## src/rtl/adc_level_mon_if.sv

```systemverilog
// adc_level_mon_if: configuration write and clear strobes into adc_level_mon (adc_clk domain)
interface adc_level_mon_if;
  logic        cfg_wr;
  logic [2:0]  cfg_sel;
  logic [31:0] cfg_data;
  logic        clr;
  modport master (output cfg_wr, cfg_sel, cfg_data, clr);
  modport slave (input cfg_wr, cfg_sel, cfg_data, clr);
endinterface

```

## src/rtl/adc_level_mon.sv

```systemverilog
// adc_level_mon: windowed ADC overflow/overload monitor with threshold counters and peak tracker.
// Define ADC_PEAK_DECAY_EN for peak-hold with exponential decay (shift register at cfg_sel 7).
module adc_level_mon #(
  parameter int ADC_BITS = 14,
  parameter int WIN_BITS = 16,
  parameter int NLEVELS = 2,
  parameter int CNT_BITS = 32,
  parameter int HOLD_WIN = 4
) (
  input  logic                        adc_clk,
  input  logic                        reset_n,
  input  logic [ADC_BITS-1:0]         adc_data,
  input  logic                        adc_ovfl,
  adc_level_mon_if.slave              cfg,
  output logic                        ovfl_pulse,
  output logic                        ovld,
  output logic                        win_done,
  output logic [ADC_BITS-2:0]         peak_mag,
  output logic [NLEVELS*CNT_BITS-1:0] lvl_count
);
  localparam int MB = ADC_BITS - 1;
  typedef enum logic [1:0] {IDLE, OVLD, HOLD} state_t;
  state_t state, state_nxt;
  logic [3:0] hold_cnt, hold_nxt;
  logic [ADC_BITS-1:0] neg;
  logic [MB-1:0] mag_in, mag_r, peak_acc, win_peak, peak_nxt;
  logic [WIN_BITS-1:0] win_ctr, ovfl_cnt, ovfl_sum, mask;
  logic ovfl_r, valid_r, close, hit_win, wr, leave, unused_ok;
  assign unused_ok = ^cfg.cfg_data;
  assign wr = cfg.cfg_wr && !cfg.clr;
  // only the most negative code has no positive twin; it saturates
  assign neg = -adc_data;
  assign mag_in = !adc_data[ADC_BITS-1] ? adc_data[MB-1:0] : neg[ADC_BITS-1] ? '1 : neg[MB-1:0];
  always_ff @(posedge adc_clk or negedge reset_n)
    if (!reset_n) begin
      mag_r <= '0;
      ovfl_r <= 1'b0;
      valid_r <= 1'b0;
    end else begin
      mag_r <= mag_in;
      ovfl_r <= adc_ovfl;
      valid_r <= !cfg.clr;
    end
  assign close = valid_r && !cfg.clr && &win_ctr;
  assign ovfl_sum = ovfl_cnt + WIN_BITS'(ovfl_r);
  assign hit_win = |(ovfl_sum & mask);
  assign win_peak = mag_r > peak_acc ? mag_r : peak_acc;
`ifdef ADC_PEAK_DECAY_EN
  logic [2:0] decay_shift;
  logic [MB-1:0] decayed;
  always_ff @(posedge adc_clk or negedge reset_n)
    if (!reset_n) decay_shift <= 3'd2;
    else if (wr && cfg.cfg_sel == 3'd7) decay_shift <= cfg.cfg_data[2:0];
  assign decayed = peak_mag - (peak_mag >> decay_shift);
  assign peak_nxt = win_peak > decayed ? win_peak : decayed;
`else
  assign peak_nxt = win_peak;
`endif
  always_ff @(posedge adc_clk or negedge reset_n)
    if (!reset_n) mask <= '1;
    else if (wr && cfg.cfg_sel == 3'd0) mask <= cfg.cfg_data[WIN_BITS-1:0];
  always_ff @(posedge adc_clk or negedge reset_n)
    if (!reset_n) begin
      win_ctr <= '0;
      ovfl_cnt <= '0;
      peak_acc <= '0;
      peak_mag <= '0;
      win_done <= 1'b0;
      ovfl_pulse <= 1'b0;
    end else if (cfg.clr) begin
      win_ctr <= '0;
      ovfl_cnt <= '0;
      peak_acc <= '0;
      peak_mag <= '0;
      win_done <= 1'b0;
      ovfl_pulse <= 1'b0;
    end else begin
      win_done <= close;
      ovfl_pulse <= close && hit_win;
      if (close) peak_mag <= peak_nxt;
      if (valid_r) begin
        win_ctr <= win_ctr + 1'b1;
        ovfl_cnt <= close ? '0 : ovfl_sum;
        peak_acc <= close ? '0 : win_peak;
      end
    end
  for (genvar k = 0; k < NLEVELS; k++) begin : g_lvl
    logic [ADC_BITS-1:0] thr;
    logic [CNT_BITS-1:0] cnt;
    logic sel, hit;
    assign sel = wr && cfg.cfg_sel == 3'(k + 1);
    // threshold MSB picks overflow counting instead of magnitude compare
    assign hit = thr[MB] ? ovfl_r : mag_r >= thr[MB-1:0];
    always_ff @(posedge adc_clk or negedge reset_n)
      if (!reset_n) begin
        thr <= '1;
        cnt <= '0;
      end else if (cfg.clr) cnt <= '0;
      else if (sel) begin
        thr <= cfg.cfg_data[ADC_BITS-1:0];
        cnt <= '0;
      end else if (valid_r && hit && !(&cnt)) cnt <= cnt + 1'b1;
    assign lvl_count[k*CNT_BITS +: CNT_BITS] = cnt;
  end
  always_ff @(posedge adc_clk or negedge reset_n)
    if (!reset_n) begin
      state <= IDLE;
      hold_cnt <= '0;
    end else begin
      state <= state_nxt;
      hold_cnt <= hold_nxt;
    end
  // hold_cnt counts clean windows seen in HOLD, including the one that entered it
  assign leave = 5'(hold_cnt) + 5'd1 >= 5'(HOLD_WIN);
  always_comb begin
    state_nxt = state;
    hold_nxt = hold_cnt;
    if (cfg.clr) begin
      state_nxt = IDLE;
      hold_nxt = '0;
    end else if (close)
      case (state)
        IDLE: state_nxt = hit_win ? OVLD : IDLE;
        OVLD: begin
          state_nxt = hit_win ? OVLD : HOLD_WIN == 1 ? IDLE : HOLD;
          hold_nxt = 4'd1;
        end
        HOLD: begin
          state_nxt = hit_win ? OVLD : leave ? IDLE : HOLD;
          hold_nxt = hold_cnt + 4'd1;
        end
        default: state_nxt = IDLE;
      endcase
  end
  always_comb ovld = state != IDLE;
endmodule

```

## src/flat_wrapper.sv

```systemverilog
// flat-port wrapper written by rule: the top's interface ports become plain ports
module adc_level_mon_flat 
#(
  parameter int ADC_BITS = 14,
  parameter int WIN_BITS = 16,
  parameter int NLEVELS = 2,
  parameter int CNT_BITS = 32,
  parameter int HOLD_WIN = 4
)
  (adc_clk, reset_n, adc_data, adc_ovfl, ovfl_pulse, ovld, win_done, peak_mag, lvl_count, cfg_cfg_wr, cfg_cfg_sel, cfg_cfg_data, cfg_clr);
  adc_level_mon_if cfg_i ();
  input  logic adc_clk;
  input  logic reset_n;
  input  logic [ADC_BITS-1:0] adc_data;
  input  logic adc_ovfl;
  output logic ovfl_pulse;
  output logic ovld;
  output logic win_done;
  output logic [ADC_BITS-2:0] peak_mag;
  output logic [NLEVELS*CNT_BITS-1:0] lvl_count;
  input wire logic [$bits(cfg_i.cfg_wr)-1:0] cfg_cfg_wr;
  input wire logic [$bits(cfg_i.cfg_sel)-1:0] cfg_cfg_sel;
  input wire logic [$bits(cfg_i.cfg_data)-1:0] cfg_cfg_data;
  input wire logic [$bits(cfg_i.clr)-1:0] cfg_clr;
  assign cfg_i.cfg_wr = cfg_cfg_wr;
  assign cfg_i.cfg_sel = cfg_cfg_sel;
  assign cfg_i.cfg_data = cfg_cfg_data;
  assign cfg_i.clr = cfg_clr;
  adc_level_mon #(.ADC_BITS(ADC_BITS), .WIN_BITS(WIN_BITS), .NLEVELS(NLEVELS), .CNT_BITS(CNT_BITS), .HOLD_WIN(HOLD_WIN)) u_core (.adc_clk(adc_clk), .reset_n(reset_n), .adc_data(adc_data), .adc_ovfl(adc_ovfl), .cfg(cfg_i), .ovfl_pulse(ovfl_pulse), .ovld(ovld), .win_done(win_done), .peak_mag(peak_mag), .lvl_count(lvl_count));
endmodule
```

## config.mk

```make
export PLATFORM = ihp-sg13g2
export DESIGN_NAME = adc_level_mon_flat
export DESIGN_NICKNAME = d
export VERILOG_FILES = /design/src/rtl/adc_level_mon_if.sv /design/src/rtl/adc_level_mon.sv /design/src/flat_wrapper.sv
export SDC_FILE = /design/constraint.sdc
export NUM_CORES = 1
export LEC_CHECK = 0
export BUFFER_PORTS_ARGS = -buffer_cell sg13g2_buf_2
export CAP_MARGIN = 10
export CELL_PAD_IN_SITES_DETAIL_PLACEMENT = 0
export CELL_PAD_IN_SITES_GLOBAL_PLACEMENT = 2
export CORE_MARGIN = 24
export CORE_UTILIZATION = 39
export DETAILED_ROUTE_END_ITERATION = 16
export HOLD_SLACK_MARGIN = 0.06
export PLACE_DENSITY_LB_ADDON = 0.3
export SYNTH_ARGS = -nofsm -noshare
export SYNTH_HDL_FRONTEND = slang
export SYNTH_SLANG_ARGS = --single-unit
```

## constraint.sdc

```tcl
create_clock -name adc_clk -period 2 [get_ports adc_clk]
set_input_delay 0.1 -clock adc_clk [delete_from_list [all_inputs] [get_ports adc_clk]]
set_output_delay 0.1 -clock adc_clk [all_outputs]
set_load 0.01 [all_outputs]
```

==> metrics.md, run 1 <==
| Metric | Value |
|---|---|
| Run status | complete, but fails checks |
| TAP cells | 0 |
| Cell with the largest stage delay on the worst path | sg13g2_and4_2 |
| Clock share of power | 36.4% |
| Vias per Instance | 5.98 |
| Number of inserted diodes | 0 |
| Number of failing setup endpoints in the final timing report | 0 |
| Hold path startpoint | adc_data[13] |
| Fin cells | 1385 |
| Sink count of the clock tree | 189 |
| Sequential fraction of design power | 56.6% |
| Switch share | 17.4% |
| Path type of the worst setup path | reg -> reg |
| Die outline width | 265 µm |
| IR drop worst, VDD | 11000 µV |
| Number of buffers and inverters on the critical path | 2 |
| H-tree levels | 5 |
| Worst hold path endpoint | u_core.mag_r[8]$_DFF_PN0_ |
| Share of layout cells above drive strength 1 | 14.6% |
| Placed cell count | 1285 |
| Nets@finish | 1438 |
| Syn Inst Count | 1111 |
| Final weighted congestion of routability-driven global placement | 0.517 |
| Startpoint of the worst register-to-register path | u_core.win_ctr[0]$_DFFE_PN0P_ |
| Most frequent cell on the critical path | sg13g2_and3_1 |
| Count of TritonRoute iterations in the first routing pass | 4 |
| WL per Instance | 26.7 µm |
| Total of flip-flops plus latches after synthesis | 189 |
| DRC violation total after the first TritonRoute iteration | 352 |
| Dpl ws | 0.0800 ns |
| Length of routed Metal3 wiring | 17.3 mm |
| Largest delay share family, worst path | simple AND/OR/NAND/NOR gates |
| Leakage Power | 1620 nW |
| Int Power | 8.10 mW |
| Worst slew margin relative to its limit | 84.4% |
| Setup repair after global routing missed its margin | true |
| Net switching power figure | 1.71 mW |
| IO Pins | 134 |
| Power, Total | 9.81 mW |
| Flop2flop setup slack | 0.12 ns |
| Final Cycle Share | 94.0% |
| Rows | 56 |
| Leading cell types in the layout, fill and taps excluded | sg13g2_dfrbpq_1 (189), sg13g2_nor2_1 (153), sg13g2_buf_2 (129), sg13g2_buf_1 (129), sg13g2_nand2_1 (94) |
| Cells on worst reg2reg path | 11 |
| Cells along the critical path | and4_1 > and3_1 > and3_1 > and4_2 > nand4_1 > buf_1 > o21ai_1 > a21oi_2 > buf_2 > and2_1 > a21o_1 |
| Worst-Skew Late Latency | 0.38 ns |
| Wire length the detailed router placed on Metal2 | 19.2 mm |
| Critical Path Fanout Max | 8 |
| CTS tree | built |
| Hold Path Stages | 4 |
| Total via count after detailed routing | 8289 |
| Endpoint type of the worst setup path | flop |
| Final critical path time including I/O delays and setup | 1.88 ns |
| Leading cell type in the layout, fill and taps excluded | sg13g2_dfrbpq_1 |
| Port Buf Inserts | 117 |
| Number of antenna violations at the first check in global routing | 0 |
| DP HPWL | 28.4 mm |
| Max clock buf depth | 3 |
| Pins over their fanout limit | 1 |
| Aggregate negative setup slack | 0 ns |
| Root buf cell | sg13g2_buf_8 |
| Worst-case clock skew | 0.00755 ns |
| Clock-pin slew on the worst setup and hold paths | 0.03 ns |
| Final count of hold timing violations | 0 |
| Die Outline Area | 70100 µm² |
| TritonCTS buffer count | 49 |
| Pins Over Slew Limit | 0 |
| Worst min path class | in -> reg |
| Total nets after synthesis | 1165 |
| Synth warn | 1 |
| Count of unique library cells instantiated by Yosys | 35 |
| Logic pwr share | 7.0% |
| Worst path setup slack after routing | 0.120 ns |
| Seq/Total Area, Yosys | 50.6% |
| Startpoint class of the critical path | flop |
| Starting density of the core | 40.0% |
| Routed wire length on Metal4 | 358 µm |
| Core region area | 45800 µm² |
| Global Route Usage Sum | 6.96% |
| Total power divided by cell area | 450 nW/µm² |
| Area growth, synth to finish | 19.0% |
| DRC violation count after routing | 0 |
| Capture instance of the worst register-to-register path | u_core.peak_acc[11]$_DFFE_PN0P_ |
| Worst path required time | 2.26 ns |
| Antenna Violating Nets Remaining | 0 |
| Post-Route WL | 36.9 mm |
| Height of the die | 265 µm |
| Worst Path Arrival | 2.14 ns |
| Netlist area before placement | 18300 µm² |
| Maximum number of pins on one net before global-route repair | 17 |
| Mean post-synth cell area | 16.5 µm² |
| Violated checks | fanout limit |
| Depth of the critical timing path with buffers and inverters included | 11 |
| Core occupancy in the finished layout | 47.5% |
| Slowest Stage Delay on Critical Path | 0.23 ns |
| Vias in the first global route | 8770 |
| Least-Margin Pin Slew | 0.392 ns |
| First-pass GRT wire length | 57.7 mm |
| # Max-Cap Violations | 0 |
| Top achievable clock speed | 0.532 GHz |
| Overflow left after global routing | 0 |
final cells by class:
| class | instances | area, µm² |
|---|---|---|
| Timing Repair Buffer | 301 | 2810 |
| Fill cell | 2707 | 24000 |
| Sequential cell | 189 | 9260 |
| Inverter | 49 | 267 |
| Multi-Input combinational cell | 794 | 7930 |
| Clock buffer | 49 | 1500 |
| Clock inverter | 3 | 16.3 |
power by group through the flow:
stage	clock [mW]	sequential, mW	combinational, mW
after floorplan	0	5.55	0.424
after global placement	0	5.60	0.630
after detailed placement	0	5.60	0.638
after CTS	3.63	5.56	0.695
after global routing	3.81	5.58	0.776
final	3.57	5.56	0.686
synth_stat cells:
cell type        number  area [µm²]
sg13g2_a21o_1        27         343
sg13g2_a21oi_1       48         435
sg13g2_a21oi_2        2        29.0
sg13g2_a221oi_1      21         305
sg13g2_a22oi_1       10         108
sg13g2_and2_1        34         308
sg13g2_and3_1         9         114
sg13g2_and3_2         1        12.7
sg13g2_and4_1        20         290
sg13g2_and4_2         2        32.7
sg13g2_buf_1         41         298
sg13g2_buf_2         15         136
sg13g2_buf_4         12         174
sg13g2_buf_8         11         259
sg13g2_dfrbpq_1     189        9260
sg13g2_inv_1         49         267
sg13g2_nand2_1       94         682
sg13g2_nand2_2        1        10.9
sg13g2_nand2b_1      23         209
sg13g2_nand3_1       44         399
sg13g2_nand3b_1       6        76.2
sg13g2_nand4_1       33         359
sg13g2_nor2_1       154        1120
sg13g2_nor2_2         2        21.8
sg13g2_nor2b_1       11        99.8
sg13g2_nor3_1        33         299
sg13g2_nor3_2         2        32.7
sg13g2_nor4_1        13         142
sg13g2_nor4_2         6         131
sg13g2_o21ai_1       86         780
sg13g2_or2_1          8        72.6
sg13g2_or3_1          1        12.7
sg13g2_or4_1          1        14.5
sg13g2_xnor2_1       57         827
sg13g2_xor2_1        45         653
registers in the layout, indices dropped and copies added (netlist names):
| register | cells |
|---|---|
| u_core.peak_acc | 13 |
| u_core.ovfl_r | 1 |
| u_core.g_lvl.cnt | 64 |
| u_core.valid_r | 1 |
| u_core.peak_mag | 13 |
| u_core.mag_r | 13 |
| u_core.ovfl_cnt | 16 |
| u_core.hold_cnt | 4 |
| u_core.ovfl_pulse | 1 |
| u_core.win_ctr | 16 |
| u_core.win_done | 1 |
| u_core.g_lvl.thr | 28 |
| u_core.state | 2 |
| u_core.mask | 16 |
how the worst max path moves through the flow:
stage | start | endpoint | slack (ns)
after floorplan | u_core.win_ctr[1]$_DFFE_PN0P_ | u_core.peak_acc[7]$_DFFE_PN0P_ | 0.24
after global placement | u_core.ovfl_cnt[0]$_DFFE_PN0P_ | u_core.state[1]$_DFFE_PN0P_ | 0.10
after detailed placement | u_core.g_lvl[0].cnt[19]$_DFFE_PN0P_ | u_core.g_lvl[0].cnt[22]$_DFFE_PN0P_ | 0.08
after CTS | u_core.g_lvl[0].cnt[19]$_DFFE_PN0P_ | u_core.g_lvl[0].cnt[22]$_DFFE_PN0P_ | 0.04
after global routing | u_core.ovfl_cnt[0]$_DFFE_PN0P_ | u_core.state[1]$_DFFE_PN0P_ | -0.008
final | u_core.win_ctr[0]$_DFFE_PN0P_ | u_core.peak_acc[11]$_DFFE_PN0P_ | 0.12
metal layers:
| metal | vias up | track usage (%) | part of all wire [%] |
|---|---|---|---|
| Metal5 | - | 0 | 0 |
| Metal4 | 0 | 0 | 0.97 |
| Metal3 | 55 | 11.8 | 47 |
| Metal2 | 3758 | 16.5 | 52 |
| Metal1 | 4476 | - | - |
kinds of logic after synthesis:
| family | share of synthesized area [%] |
|---|---|
| flops | 50.6 |
| compound gates | 10.9 |
| buf+inv | 6.19 |
| simple gates | 24.2 |
| xor+xnor | 8.08 |
repair_timing:
item                                    4_1_cts  5_1_grt
setup buffers                                 0        8
endpoints found under the hold margin        67        0
hold buffers                                 40        0
gates resized for setup                       0        6
endpoints found under the setup margin        0       46
worst register-to-register path, delay by kind of cell, from the launching register on:
family	cells	stage delay, ns
AND/OR/NAND/NOR	6	0.96
flip-flops	1	0.21
buffers and inverters	2	0.30
AO/OA/AOI/OAI	3	0.29
through the flow:
step / hold slack, ns / cell area, µm²
after CTS: 0.0797 / 21700
after floorplan: 0.132 / 18300
after detailed placement: 0.191 / 19500
after global placement: 0.192 / 19500
final: 0.0946 / 21800
after global routing: 0.123 / 21800
Power figures use the tool's default switching activity.
==> run 2, diff against run 1 <==
--- a/config.mk
+++ b/config.mk
@@ -14,6 +14,7 @@
 export DETAILED_ROUTE_END_ITERATION = 16
 export HOLD_SLACK_MARGIN = 0.06
 export PLACE_DENSITY_LB_ADDON = 0.3
+export SETUP_SLACK_MARGIN = 0.3
 export SYNTH_ARGS = -nofsm -noshare
 export SYNTH_HDL_FRONTEND = slang
 export SYNTH_SLANG_ARGS = --single-unit
==> run 2 against run 1 <==
  * The run still ends with fanout limit unresolved
  * Sequential share of layout area down 2.7 points
  * Utilization up 3.4 points
  * Critical path depth up 3
  * Cell area up 7.2%
  * Power up 1.4%
  * Clock skew down 0.0030 ns
  * Worst hold slack better by 0.032 ns
  * First-iteration DRC count up 0.85%
  * Setup slack better by 0.11 ns
  * Cell count up 7.1%
  * Register-to-register slack better by 0.11 ns
  * Critical path type unchanged
  * Largest power group unchanged
==> metrics.md, run 2 (synthesized netlist as in run 1, its figures left out) <==
| Metric | Value |
|---|---|
| Run status | complete, but fails checks (unchanged) |
| Violated checks | fanout limit (unchanged) |
| Starting density of the core | 40.0% (unchanged) |
| Port Buf Inserts | 117 (unchanged) |
| CTS tree | built (unchanged) |
| Nets@finish | 1535 (was 1438) |
| Metal4 layer usage reported by global route | 0.0557% (was 0%) |
| Critical Path Fanout Max | 2 (was 8) |
| Worst min path class | in -> reg (unchanged) |
| Core occupancy in the finished layout | 51.0% (was 47.5%) |
| Worst hold path endpoint | u_core.mask[8]$_DFFE_PN1P_ (was u_core.mag_r[8]$_DFF_PN0_) |
| Pins over their fanout limit | 1 (unchanged) |
| Most congested layer reported by global routing | Metal2 (unchanged) |
| Final weighted congestion of routability-driven global placement | 0.509 (was 0.517) |
| Max clock buf depth | 3 (unchanged) |
| IR drop worst, VDD | 6940 µV (was 11000 µV) |
| Capture instance of the worst register-to-register path | u_core.g_lvl[0].cnt[30]$_DFFE_PN0P_ (was u_core.peak_acc[11]$_DFFE_PN0P_) |
| Maximum number of pins on one net before global-route repair | 17 (unchanged) |
| First-pass GRT wire length | 60.4 mm (was 57.7 mm) |
| DRC violation count after routing | 0 (unchanged) |
| Aggregate negative setup slack | 0 ns (unchanged) |
| Leakage Power | 1540 nW (was 1620 nW) |
| Register ranked first by flip-flop count | u_core.g_lvl.cnt (unchanged) |
| Sink count of the clock tree | 189 (unchanged) |
| Total via count after detailed routing | 8803 (was 8289) |
| Leading cell type in the layout, fill and taps excluded | sg13g2_buf_1 (was sg13g2_dfrbpq_1) |
| Area growth, synth to finish | 27.6% (was 19.0%) |
| Rows | 56 (unchanged) |
| Worst-case clock skew | 0.00452 ns (was 0.00755 ns) |
| DRC violation total after the first TritonRoute iteration | 355 (was 352) |
| Count of TritonRoute iterations in the first routing pass | 5 (was 4) |
| Path type of the worst setup path | reg -> reg (unchanged) |
| Most frequent cell on the critical path | sg13g2_buf_1 (was sg13g2_and3_1) |
| Final critical path time including I/O delays and setup | 1.77 ns (was 1.88 ns) |
| TAP cells | 0 (unchanged) |
| Hold Path Stages | 4 (unchanged) |
| H-tree levels | 5 (unchanged) |
| Number of filler instances in the final layout | 2648 (was 2707) |
| IO Pins | 134 (unchanged) |
| Leading registers by flop count | u_core.g_lvl.cnt: 64 flops, u_core.g_lvl.thr: 28 flops (unchanged) |
| Share of layout cells above drive strength 1 | 21.6% (was 14.6%) |
| Cells along the critical path | and4_2 > and3_1 > nand4_1 > nor4_2 > nand4_1 > buf_2 > buf_1 > buf_1 > buf_1 > buf_1 > buf_1 > buf_1 > nor4_2 > nor3_1 (was and4_1 > and3_1 > and3_1 > and4_2 > nand4_1 > buf_1 > o21ai_1 > a21oi_2 > buf_2 > and2_1 > a21o_1) |
| Fin Hold WS | 0.127 ns (was 0.0946 ns) |
| Leading cell types in the layout, fill and taps excluded | sg13g2_buf_1 (184), sg13g2_dfrbpq_1 (163), sg13g2_nor2_1 (142) (was sg13g2_dfrbpq_1 (189), sg13g2_nor2_1 (153), sg13g2_buf_2 (129), sg13g2_buf_1 (129), sg13g2_nand2_1 (94)) |
| WL per Instance | 27.0 µm (was 26.7 µm) |
| Die Outline Area | 70100 µm² (unchanged) |
| Setup repair after global routing missed its margin | true (unchanged) |
| Power, Total | 9.95 mW (was 9.81 mW) |
| Number of inserted diodes | 0 (unchanged) |
| Cell with the largest stage delay on the worst path | sg13g2_and4_2 (unchanged) |
| Number of antenna violations at the first check in global routing | 0 (unchanged) |
| Worst Path Arrival | 2.03 ns (was 2.14 ns) |
| Worst path required time | 2.26 ns (about the same) |
| Pins Over Slew Limit | 0 (unchanged) |
| Startpoint class of the critical path | flop (unchanged) |
| Fin cells | 1483 (was 1385) |
| DP Area | 19600 µm² (was 19500 µm²) |
| Multi-input logic area | 8220 µm² (was 7930 µm²) |
| Height of the die | 265 µm (unchanged) |
| Vias in the first global route | 9056 (was 8770) |
| Area taken by flip-flops and latches | 9310 µm² (was 9260 µm²) |
| DP HPWL | 29.5 mm (was 28.4 mm) |
| Antenna Violating Nets Remaining | 0 (unchanged) |
| Total power divided by cell area | 426 nW/µm² (was 450 nW/µm²) |
| Number of failing setup endpoints in the final timing report | 0 (unchanged) |
| Global Route Usage Sum | 7.34% (was 6.96%) |
| Vias per Instance | 5.94 (was 5.98) |
| Slowest Stage Delay on Critical Path | 0.20 ns (was 0.23 ns) |
| Least-Margin Pin Slew | 0.403 ns (was 0.392 ns) |
| Clock-pin slew on the worst setup and hold paths | 0.03 ns (about the same) |
| Post-Route WL | 40.1 mm (was 36.9 mm) |
| Startpoint of the worst register-to-register path | u_core.g_lvl[0].cnt[10]$_DFFE_PN0P_ (was u_core.win_ctr[0]$_DFFE_PN0P_) |
| Flop2flop setup slack | 0.23 ns (was 0.12 ns) |
| Flip-flop count of the largest register, all copies and words added | 64 (unchanged) |
| Root buf cell | sg13g2_buf_8 (unchanged) |
| Metal2 track demand over resource | 17.6% (was 16.5%) |
| Worst slew margin relative to its limit | 83.9% (was 84.4%) |
| Placed cell count | 1283 (was 1285) |
| Final Cycle Share | 88.5% (was 94.0%) |
| Die outline width | 265 µm (unchanged) |
| # Max-Cap Violations | 0 (unchanged) |
| Top achievable clock speed | 0.565 GHz (was 0.532 GHz) |
| Worst path setup slack after routing | 0.230 ns (was 0.120 ns) |
| Worst-Skew Late Latency | 0.37 ns (was 0.38 ns) |
| Post-route design area | 23400 µm² (was 21800 µm²) |
| Core region area | 45800 µm² (unchanged) |
| Hold path startpoint | cfg_cfg_sel[1] (was adc_data[13]) |
| TritonCTS buffer count | 49 (unchanged) |
| Global-route track usage on Metal3 | 12.2% (was 11.8%) |
| Endpoint type of the worst setup path | flop (unchanged) |
| Final count of hold timing violations | 0 (unchanged) |
| Cells on worst reg2reg path | 14 (was 11) |
| Overflow left after global routing | 0 (unchanged) |
| Dpl ws | 0.0320 ns (was 0.0800 ns) |
-- run 2: cell types whose count changed in the layout (fill, tap and decap cells not counted), moves of 15 or more --
cell and change:
sg13g2_buf_1 +55, sg13g2_buf_8 +18, sg13g2_dfrbpq_1 -26, sg13g2_dfrbpq_2 +26
sg13g2_nor3_1 -15, sg13g2_nor3_2 +15
-- run 2: how the worst max path moves through the flow --
stage                     cells past startpoint                                start                                   to  slack, ns
after floorplan                              10  u_core.g_lvl[1].cnt[11]$_DFFE_PN0P_  u_core.g_lvl[1].cnt[27]$_DFFE_PN0P_       0.31
after global placement                        9        u_core.win_ctr[0]$_DFFE_PN0P_       u_core.peak_mag[2]$_DFFE_PN0P_       0.07
after detailed placement                      9        u_core.win_ctr[0]$_DFFE_PN0P_       u_core.peak_mag[3]$_DFFE_PN0P_       0.03
after CTS                                    10       u_core.ovfl_cnt[2]$_DFFE_PN0P_          u_core.state[1]$_DFFE_PN0P_       0.25
after global routing                         10       u_core.ovfl_cnt[2]$_DFFE_PN0P_          u_core.state[1]$_DFFE_PN0P_       0.13
final                                        14  u_core.g_lvl[0].cnt[10]$_DFFE_PN0P_  u_core.g_lvl[0].cnt[30]$_DFFE_PN0P_       0.23
-- run 2: where the power goes --
group,internal [mW],switching (mW),total [mW]
Combinational,0.367,0.430,0.797
Clock,2.38,1.20,3.59
Sequential,5.43,0.133,5.57
Total,8.18,1.76,9.95
-- run 2: worst max-delay path, delay by kind of cell (launching register included) --
| family | cells | cell delay (ns) |
|---|---|---|
| AND/OR/NAND/NOR | 7 | 0.95 |
| buffers and inverters | 7 | 0.52 |
| flip-flops | 1 | 0.18 |
-- run 2: per-layer routing --
metal / vias to the layer above / wire length (µm)
Metal1: 4681 / -
Metal2: 4013 / 21400
Metal3: 109 / 18000
Metal4: 0 / 594
Metal5: - / 0
-- run 2: final cells by class --
cell class,instances,share of cell area (%)
Sequential cell,189,39.8
Multi-Input combinational cell,794,35.2
Timing Repair Buffer,398,17.3
Clock buffer,50,6.47
Inverter,49,1.17
Clock inverter,3,0.0699
-- run 2: repair_timing --
| action | CTS | global route |
|---|---|---|
| setup buffers | 40 | 62 |
| endpoints found under the hold margin | 65 | 0 |
| pin swaps | 46 | 90 |
| setup endpoints to repair | 104 | 108 |
| resized for setup | 57 | 87 |
| hold buffers | 45 | 0 |
| gates cloned | 0 | 0 |
==> run 3, diff against run 2 <==
--- a/config.mk
+++ b/config.mk
@@ -5,12 +5,13 @@
 export SDC_FILE = /design/constraint.sdc
 export NUM_CORES = 1
 export LEC_CHECK = 0
+export ABC_AREA = 1
 export BUFFER_PORTS_ARGS = -buffer_cell sg13g2_buf_2
 export CAP_MARGIN = 10
 export CELL_PAD_IN_SITES_DETAIL_PLACEMENT = 0
 export CELL_PAD_IN_SITES_GLOBAL_PLACEMENT = 2
 export CORE_MARGIN = 24
-export CORE_UTILIZATION = 39
+export CORE_UTILIZATION = 38
 export DETAILED_ROUTE_END_ITERATION = 16
 export HOLD_SLACK_MARGIN = 0.06
 export PLACE_DENSITY_LB_ADDON = 0.3
==> run 3 against run 2 <==
  * The flow finishes with violations (fanout limit, setup timing)
  * Count of clock-buffer cells in the layout rose by 4
  * Via count rose by 5.2%
  * Combinational power rose by 34%
  * Critical endpoint is now u_core.g_lvl[0].cnt[5]$_DFFE_PN0P_
==> metrics.md, run 3 <==
| Metric | Value |
|---|---|
| Worst path required time | 2.26 ns (about the same) |
| Overflow left after global routing | 0 (unchanged) |
| Setup repair after global routing missed its margin | true (unchanged) |
| DRC violation total after the first TritonRoute iteration | 409 (was 355) |
| CTS tree | built (unchanged) |
| Pins Over Slew Limit | 0 (unchanged) |
| Flip-flop count of the largest register, all copies and words added | 64 (unchanged) |
| Share of layout cells above drive strength 1 | 24.3% (was 21.6%) |
| Core occupancy in the finished layout | 52.8% (was 51.0%) |
| Leading registers by flop count | u_core.g_lvl.cnt: 64 flops, u_core.g_lvl.thr: 28 flops (unchanged) |
| Dpl ws | -0.352 ns (was 0.0320 ns) |
| Seq/Total Area, Yosys | 51.5% (was 50.6%) |
| First-pass GRT wire length | 61.8 mm (was 60.4 mm) |
| Register ranked first by flip-flop count | u_core.g_lvl.cnt (unchanged) |
| Power, Total | 10.4 mW (was 9.95 mW) |
| Int Power | 8.42 mW (was 8.18 mW) |
| Logic pwr share | 10.4% (was 8.0%) |
| Violated checks | fanout limit, setup timing (was fanout limit) |
| Core region area | 46000 µm² (was 45800 µm²) |
| Startpoint class of the critical path | flop (unchanged) |
| Area growth, synth to finish | 35.1% (was 27.6%) |
| DP Area | 20200 µm² (was 19600 µm²) |
| Mean post-synth cell area | 14.8 µm² (was 16.5 µm²) |
| Die outline width | 265 µm (about the same) |
| Syn Inst Count | 1214 (was 1111) |
| Number of failing setup endpoints in the final timing report | 64 (was 0) |
| Starting density of the core | 39.1% (was 40.0%) |
| DRC violation count after routing | 0 (unchanged) |
| Nets@finish | 1728 (was 1535) |
| Rows | 56 (unchanged) |
| Total of flip-flops plus latches after synthesis | 189 (unchanged) |
| TAP cells | 0 (unchanged) |
| Vias in the first global route | 9586 (was 9056) |
| Clock share of power | 35.0% (was 36.0%) |
| List of most frequent post-synthesis cells | sg13g2_nand2_1 (248), sg13g2_dfrbpq_1 (189), sg13g2_inv_1 (142) (was sg13g2_dfrbpq_1 (189), sg13g2_nor2_1 (154), sg13g2_nand2_1 (94)) |
| Netlist area before placement | 18000 µm² (was 18300 µm²) |
| Worst slew margin relative to its limit | 88.7% (was 83.9%) |
| Total via count after detailed routing | 9263 (was 8803) |
| IO Pins | 134 (unchanged) |
| TritonCTS buffer count | 49 (unchanged) |
| Final critical path time including I/O delays and setup | 2.55 ns (was 1.77 ns) |
| Endpoint type of the worst setup path | flop (unchanged) |
| Number of antenna violations at the first check in global routing | 0 (unchanged) |
| Least-Margin Pin Slew | 0.282 ns (was 0.403 ns) |
| Worst-Skew Late Latency | 0.37 ns (about the same) |
| Top achievable clock speed | 0.391 GHz (was 0.565 GHz) |
| Leading post-synthesis cells by cell area | sg13g2_dfrbpq_1 (52%), sg13g2_nand2_1 (10%), sg13g2_o21ai_1 (6.1%), sg13g2_inv_1 (4.3%), sg13g2_nand3_1 (4.0%) (was sg13g2_dfrbpq_1 (51%), sg13g2_nor2_1 (6.1%), sg13g2_xnor2_1 (4.5%), sg13g2_o21ai_1 (4.3%), sg13g2_nand2_1 (3.7%)) |
| Run status | complete, but fails checks (unchanged) |
| Worst-case clock skew | 0.00607 ns (was 0.00452 ns) |
| Worst path setup slack after routing | -0.554 ns (was 0.230 ns) |
| Switch share | 18.7% (was 17.7%) |
| Count of TritonRoute iterations in the first routing pass | 4 (was 5) |
| CP startpoint | u_core.g_lvl[0].cnt[0]$_DFFE_PN0P_ (was u_core.g_lvl[0].cnt[10]$_DFFE_PN0P_) |
| Height of the die | 265 µm (about the same) |
| Placed cell count | 1475 (was 1283) |
| Total power divided by cell area | 426 nW/µm² (about the same) |
| Main synth FF type | sg13g2_dfrbpq_1 (unchanged) |
| WL per Instance | 23.9 µm (was 27.0 µm) |
| Leading cell types in the layout, fill and taps excluded | sg13g2_buf_1 (256), sg13g2_dfrbpq_1 (175), sg13g2_nand2_1 (172) (was sg13g2_buf_1 (184), sg13g2_dfrbpq_1 (163), sg13g2_nor2_1 (142)) |
| Root buf cell | sg13g2_buf_8 (unchanged) |
| Max clock buf depth | 3 (unchanged) |
| Multi-input logic area | 8010 µm² (was 8220 µm²) |
| Area taken by flip-flops and latches | 9280 µm² (was 9310 µm²) |
| Fin Hold WS | 0.0991 ns (was 0.127 ns) |
| DP HPWL | 29.1 mm (was 29.5 mm) |
| Synth warn | 1 (unchanged) |
| Count of unique library cells instantiated by Yosys | 29 (was 35) |
| Maximum number of pins on one net before global-route repair | 17 (unchanged) |
| Antenna Violating Nets Remaining | 0 (unchanged) |
| Net switching power figure | 1.93 mW (was 1.76 mW) |
| Final weighted congestion of routability-driven global placement | 0.487 (was 0.509) |
| Port Buf Inserts | 117 (unchanged) |
| Final count of hold timing violations | 0 (unchanged) |
| Number of inserted diodes | 0 (unchanged) |
| Post-route design area | 24300 µm² (was 23400 µm²) |
| Aggregate negative setup slack | -29.72 ns (was 0 ns) |
| Worst Path Arrival | 2.81 ns (was 2.03 ns) |
| Most area-hungry cell type in the Yosys netlist | sg13g2_dfrbpq_1 (unchanged) |
| Fin cells | 1680 (was 1483) |
| Startpoint of the worst register-to-register path | u_core.g_lvl[0].cnt[0]$_DFFE_PN0P_ (was u_core.g_lvl[0].cnt[10]$_DFFE_PN0P_) |
| IR drop worst, VDD | 8540 µV (was 6940 µV) |
| # Max-Cap Violations | 0 (unchanged) |
| Sink count of the clock tree | 189 (unchanged) |
| Global Route Usage Sum | 7.40% (was 7.34%) |
| Total nets after synthesis | 1268 (was 1165) |
| Top-area cell type share of the netlist area | 51.5% (was 50.6%) |
| Hold path startpoint | cfg_cfg_wr (was cfg_cfg_sel[1]) |
| Number of filler instances in the final layout | 2653 (was 2648) |
| H-tree levels | 5 (unchanged) |
| Leakage Power | 1510 nW (was 1540 nW) |
| Path type of the worst setup path | reg -> reg (unchanged) |
| Worst min path class | in -> reg (unchanged) |
| Critical Path Fanout Max | 8 (was 2) |
| Sequential fraction of design power | 54.6% (was 55.9%) |
| Pins over their fanout limit | 1 (unchanged) |
| Post-Route WL | 40.1 mm (about the same) |
| Clock-pin slew on the worst setup and hold paths | 0.03 ns (about the same) |
| Leading cell type by number of instances after synthesis | sg13g2_nand2_1 (was sg13g2_dfrbpq_1) |
| Vias per Instance | 5.51 (was 5.94) |
| Die Outline Area | 70500 µm² (was 70100 µm²) |
| Leading cell type in the layout, fill and taps excluded | sg13g2_buf_1 (unchanged) |
| Final Cycle Share | 128% (was 88.5%) |
==> run 3: power by group through the flow <==
| stage | logic [mW] | clock network [mW] | registers, mW |
|---|---|---|---|
| after floorplan | 0.539 | 0 | 5.66 |
| final | 1.07 | 3.63 | 5.65 |
| after global routing | 1.19 | 3.85 | 5.68 |
| after CTS | 0.994 | 3.67 | 5.65 |
| after detailed placement | 0.865 | 0 | 5.70 |
| after global placement | 0.859 | 0 | 5.70 |
==> run 3: cell type report <==
type | instances | area share, %
flip-flops and latches | 189 | 38.2
multi-input cells | 827 | 33.0
clock buffers | 54 | 6.34
clock inverters | 3 | 0.0673
repair buffers | 465 | 19.0
inverters | 142 | 3.33
==> run 3: metal layers <==
metal	up-vias	GRT usage (%)	wire (µm)
Metal1	5028	-	-
Metal3	108	11.6	16800
Metal2	4125	18.7	22800
Metal4	2	0.00617	482
Metal5	-	0	12
==> run 3: kinds of logic after synthesis <==
| kind of cell | synth area share [%] |
|---|---|
| and+or+nand+nor | 27.0 |
| buffers and inverters | 7.23 |
| AOI/OAI and AO/OA | 9.80 |
| DFF | 51.5 |
| xor gates and xnor gates | 3.23 |
| muxes | 1.21 |
==> run 3: worst paths after layout <==
path / endpoint / slack (ns) / depth (start not counted)
worst max-delay path: u_core.g_lvl[0].cnt[5]$_DFFE_PN0P_ / -0.55 / 22
max in group asynchronous: u_core.g_lvl[1].cnt[28]$_DFFE_PN0P_ / 1.00 / 5
worst max register to register: u_core.g_lvl[0].cnt[5]$_DFFE_PN0P_ / -0.55 / 22
worst min-delay path: u_core.g_lvl[1].thr[13]$_DFFE_PN1P_ / 0.1 / 4
worst min register to register: u_core.hold_cnt[3]$_DFFE_PN0P_ / 0.29 / 2
min in group asynchronous: u_core.mag_r[1]$_DFF_PN0_ / 0.43 / 3
==> run 3: critical path: stages (launching register included) <==
cell	delay (ns)
sg13g2_dfrbpq_2	0.19
sg13g2_nand2_2	0.06
sg13g2_nor2b_2	0.06
sg13g2_nand2_2	0.06
sg13g2_nor2b_2	0.07
sg13g2_nand2_2	0.06
sg13g2_nor2b_2	0.07
sg13g2_nand2_2	0.06
sg13g2_nor2b_2	0.06
sg13g2_nand4_1	0.17
sg13g2_nor3_2	0.17
sg13g2_nand4_1	0.18
sg13g2_nor3_2	0.14
sg13g2_nand3_1	0.12
sg13g2_nor3_2	0.12
sg13g2_nand3_1	0.15
sg13g2_nor2_2	0.10
sg13g2_nand4_1	0.15
sg13g2_nand2_2	0.13
sg13g2_nand2_2	0.13
sg13g2_buf_8	0.12
sg13g2_nand2_1	0.04
sg13g2_nand2_1	0.04
==> run 3: timing repair <==
| item | CTS | global route |
|---|---|---|
| pin swaps | 18 | 41 |
| hold endpoints to repair | 59 | 2 |
| setup buffers | 74 | 31 |
| setup endpoints to repair | 110 | 121 |
| hold buffers | 43 | 1 |
| resized for setup | 103 | 96 |
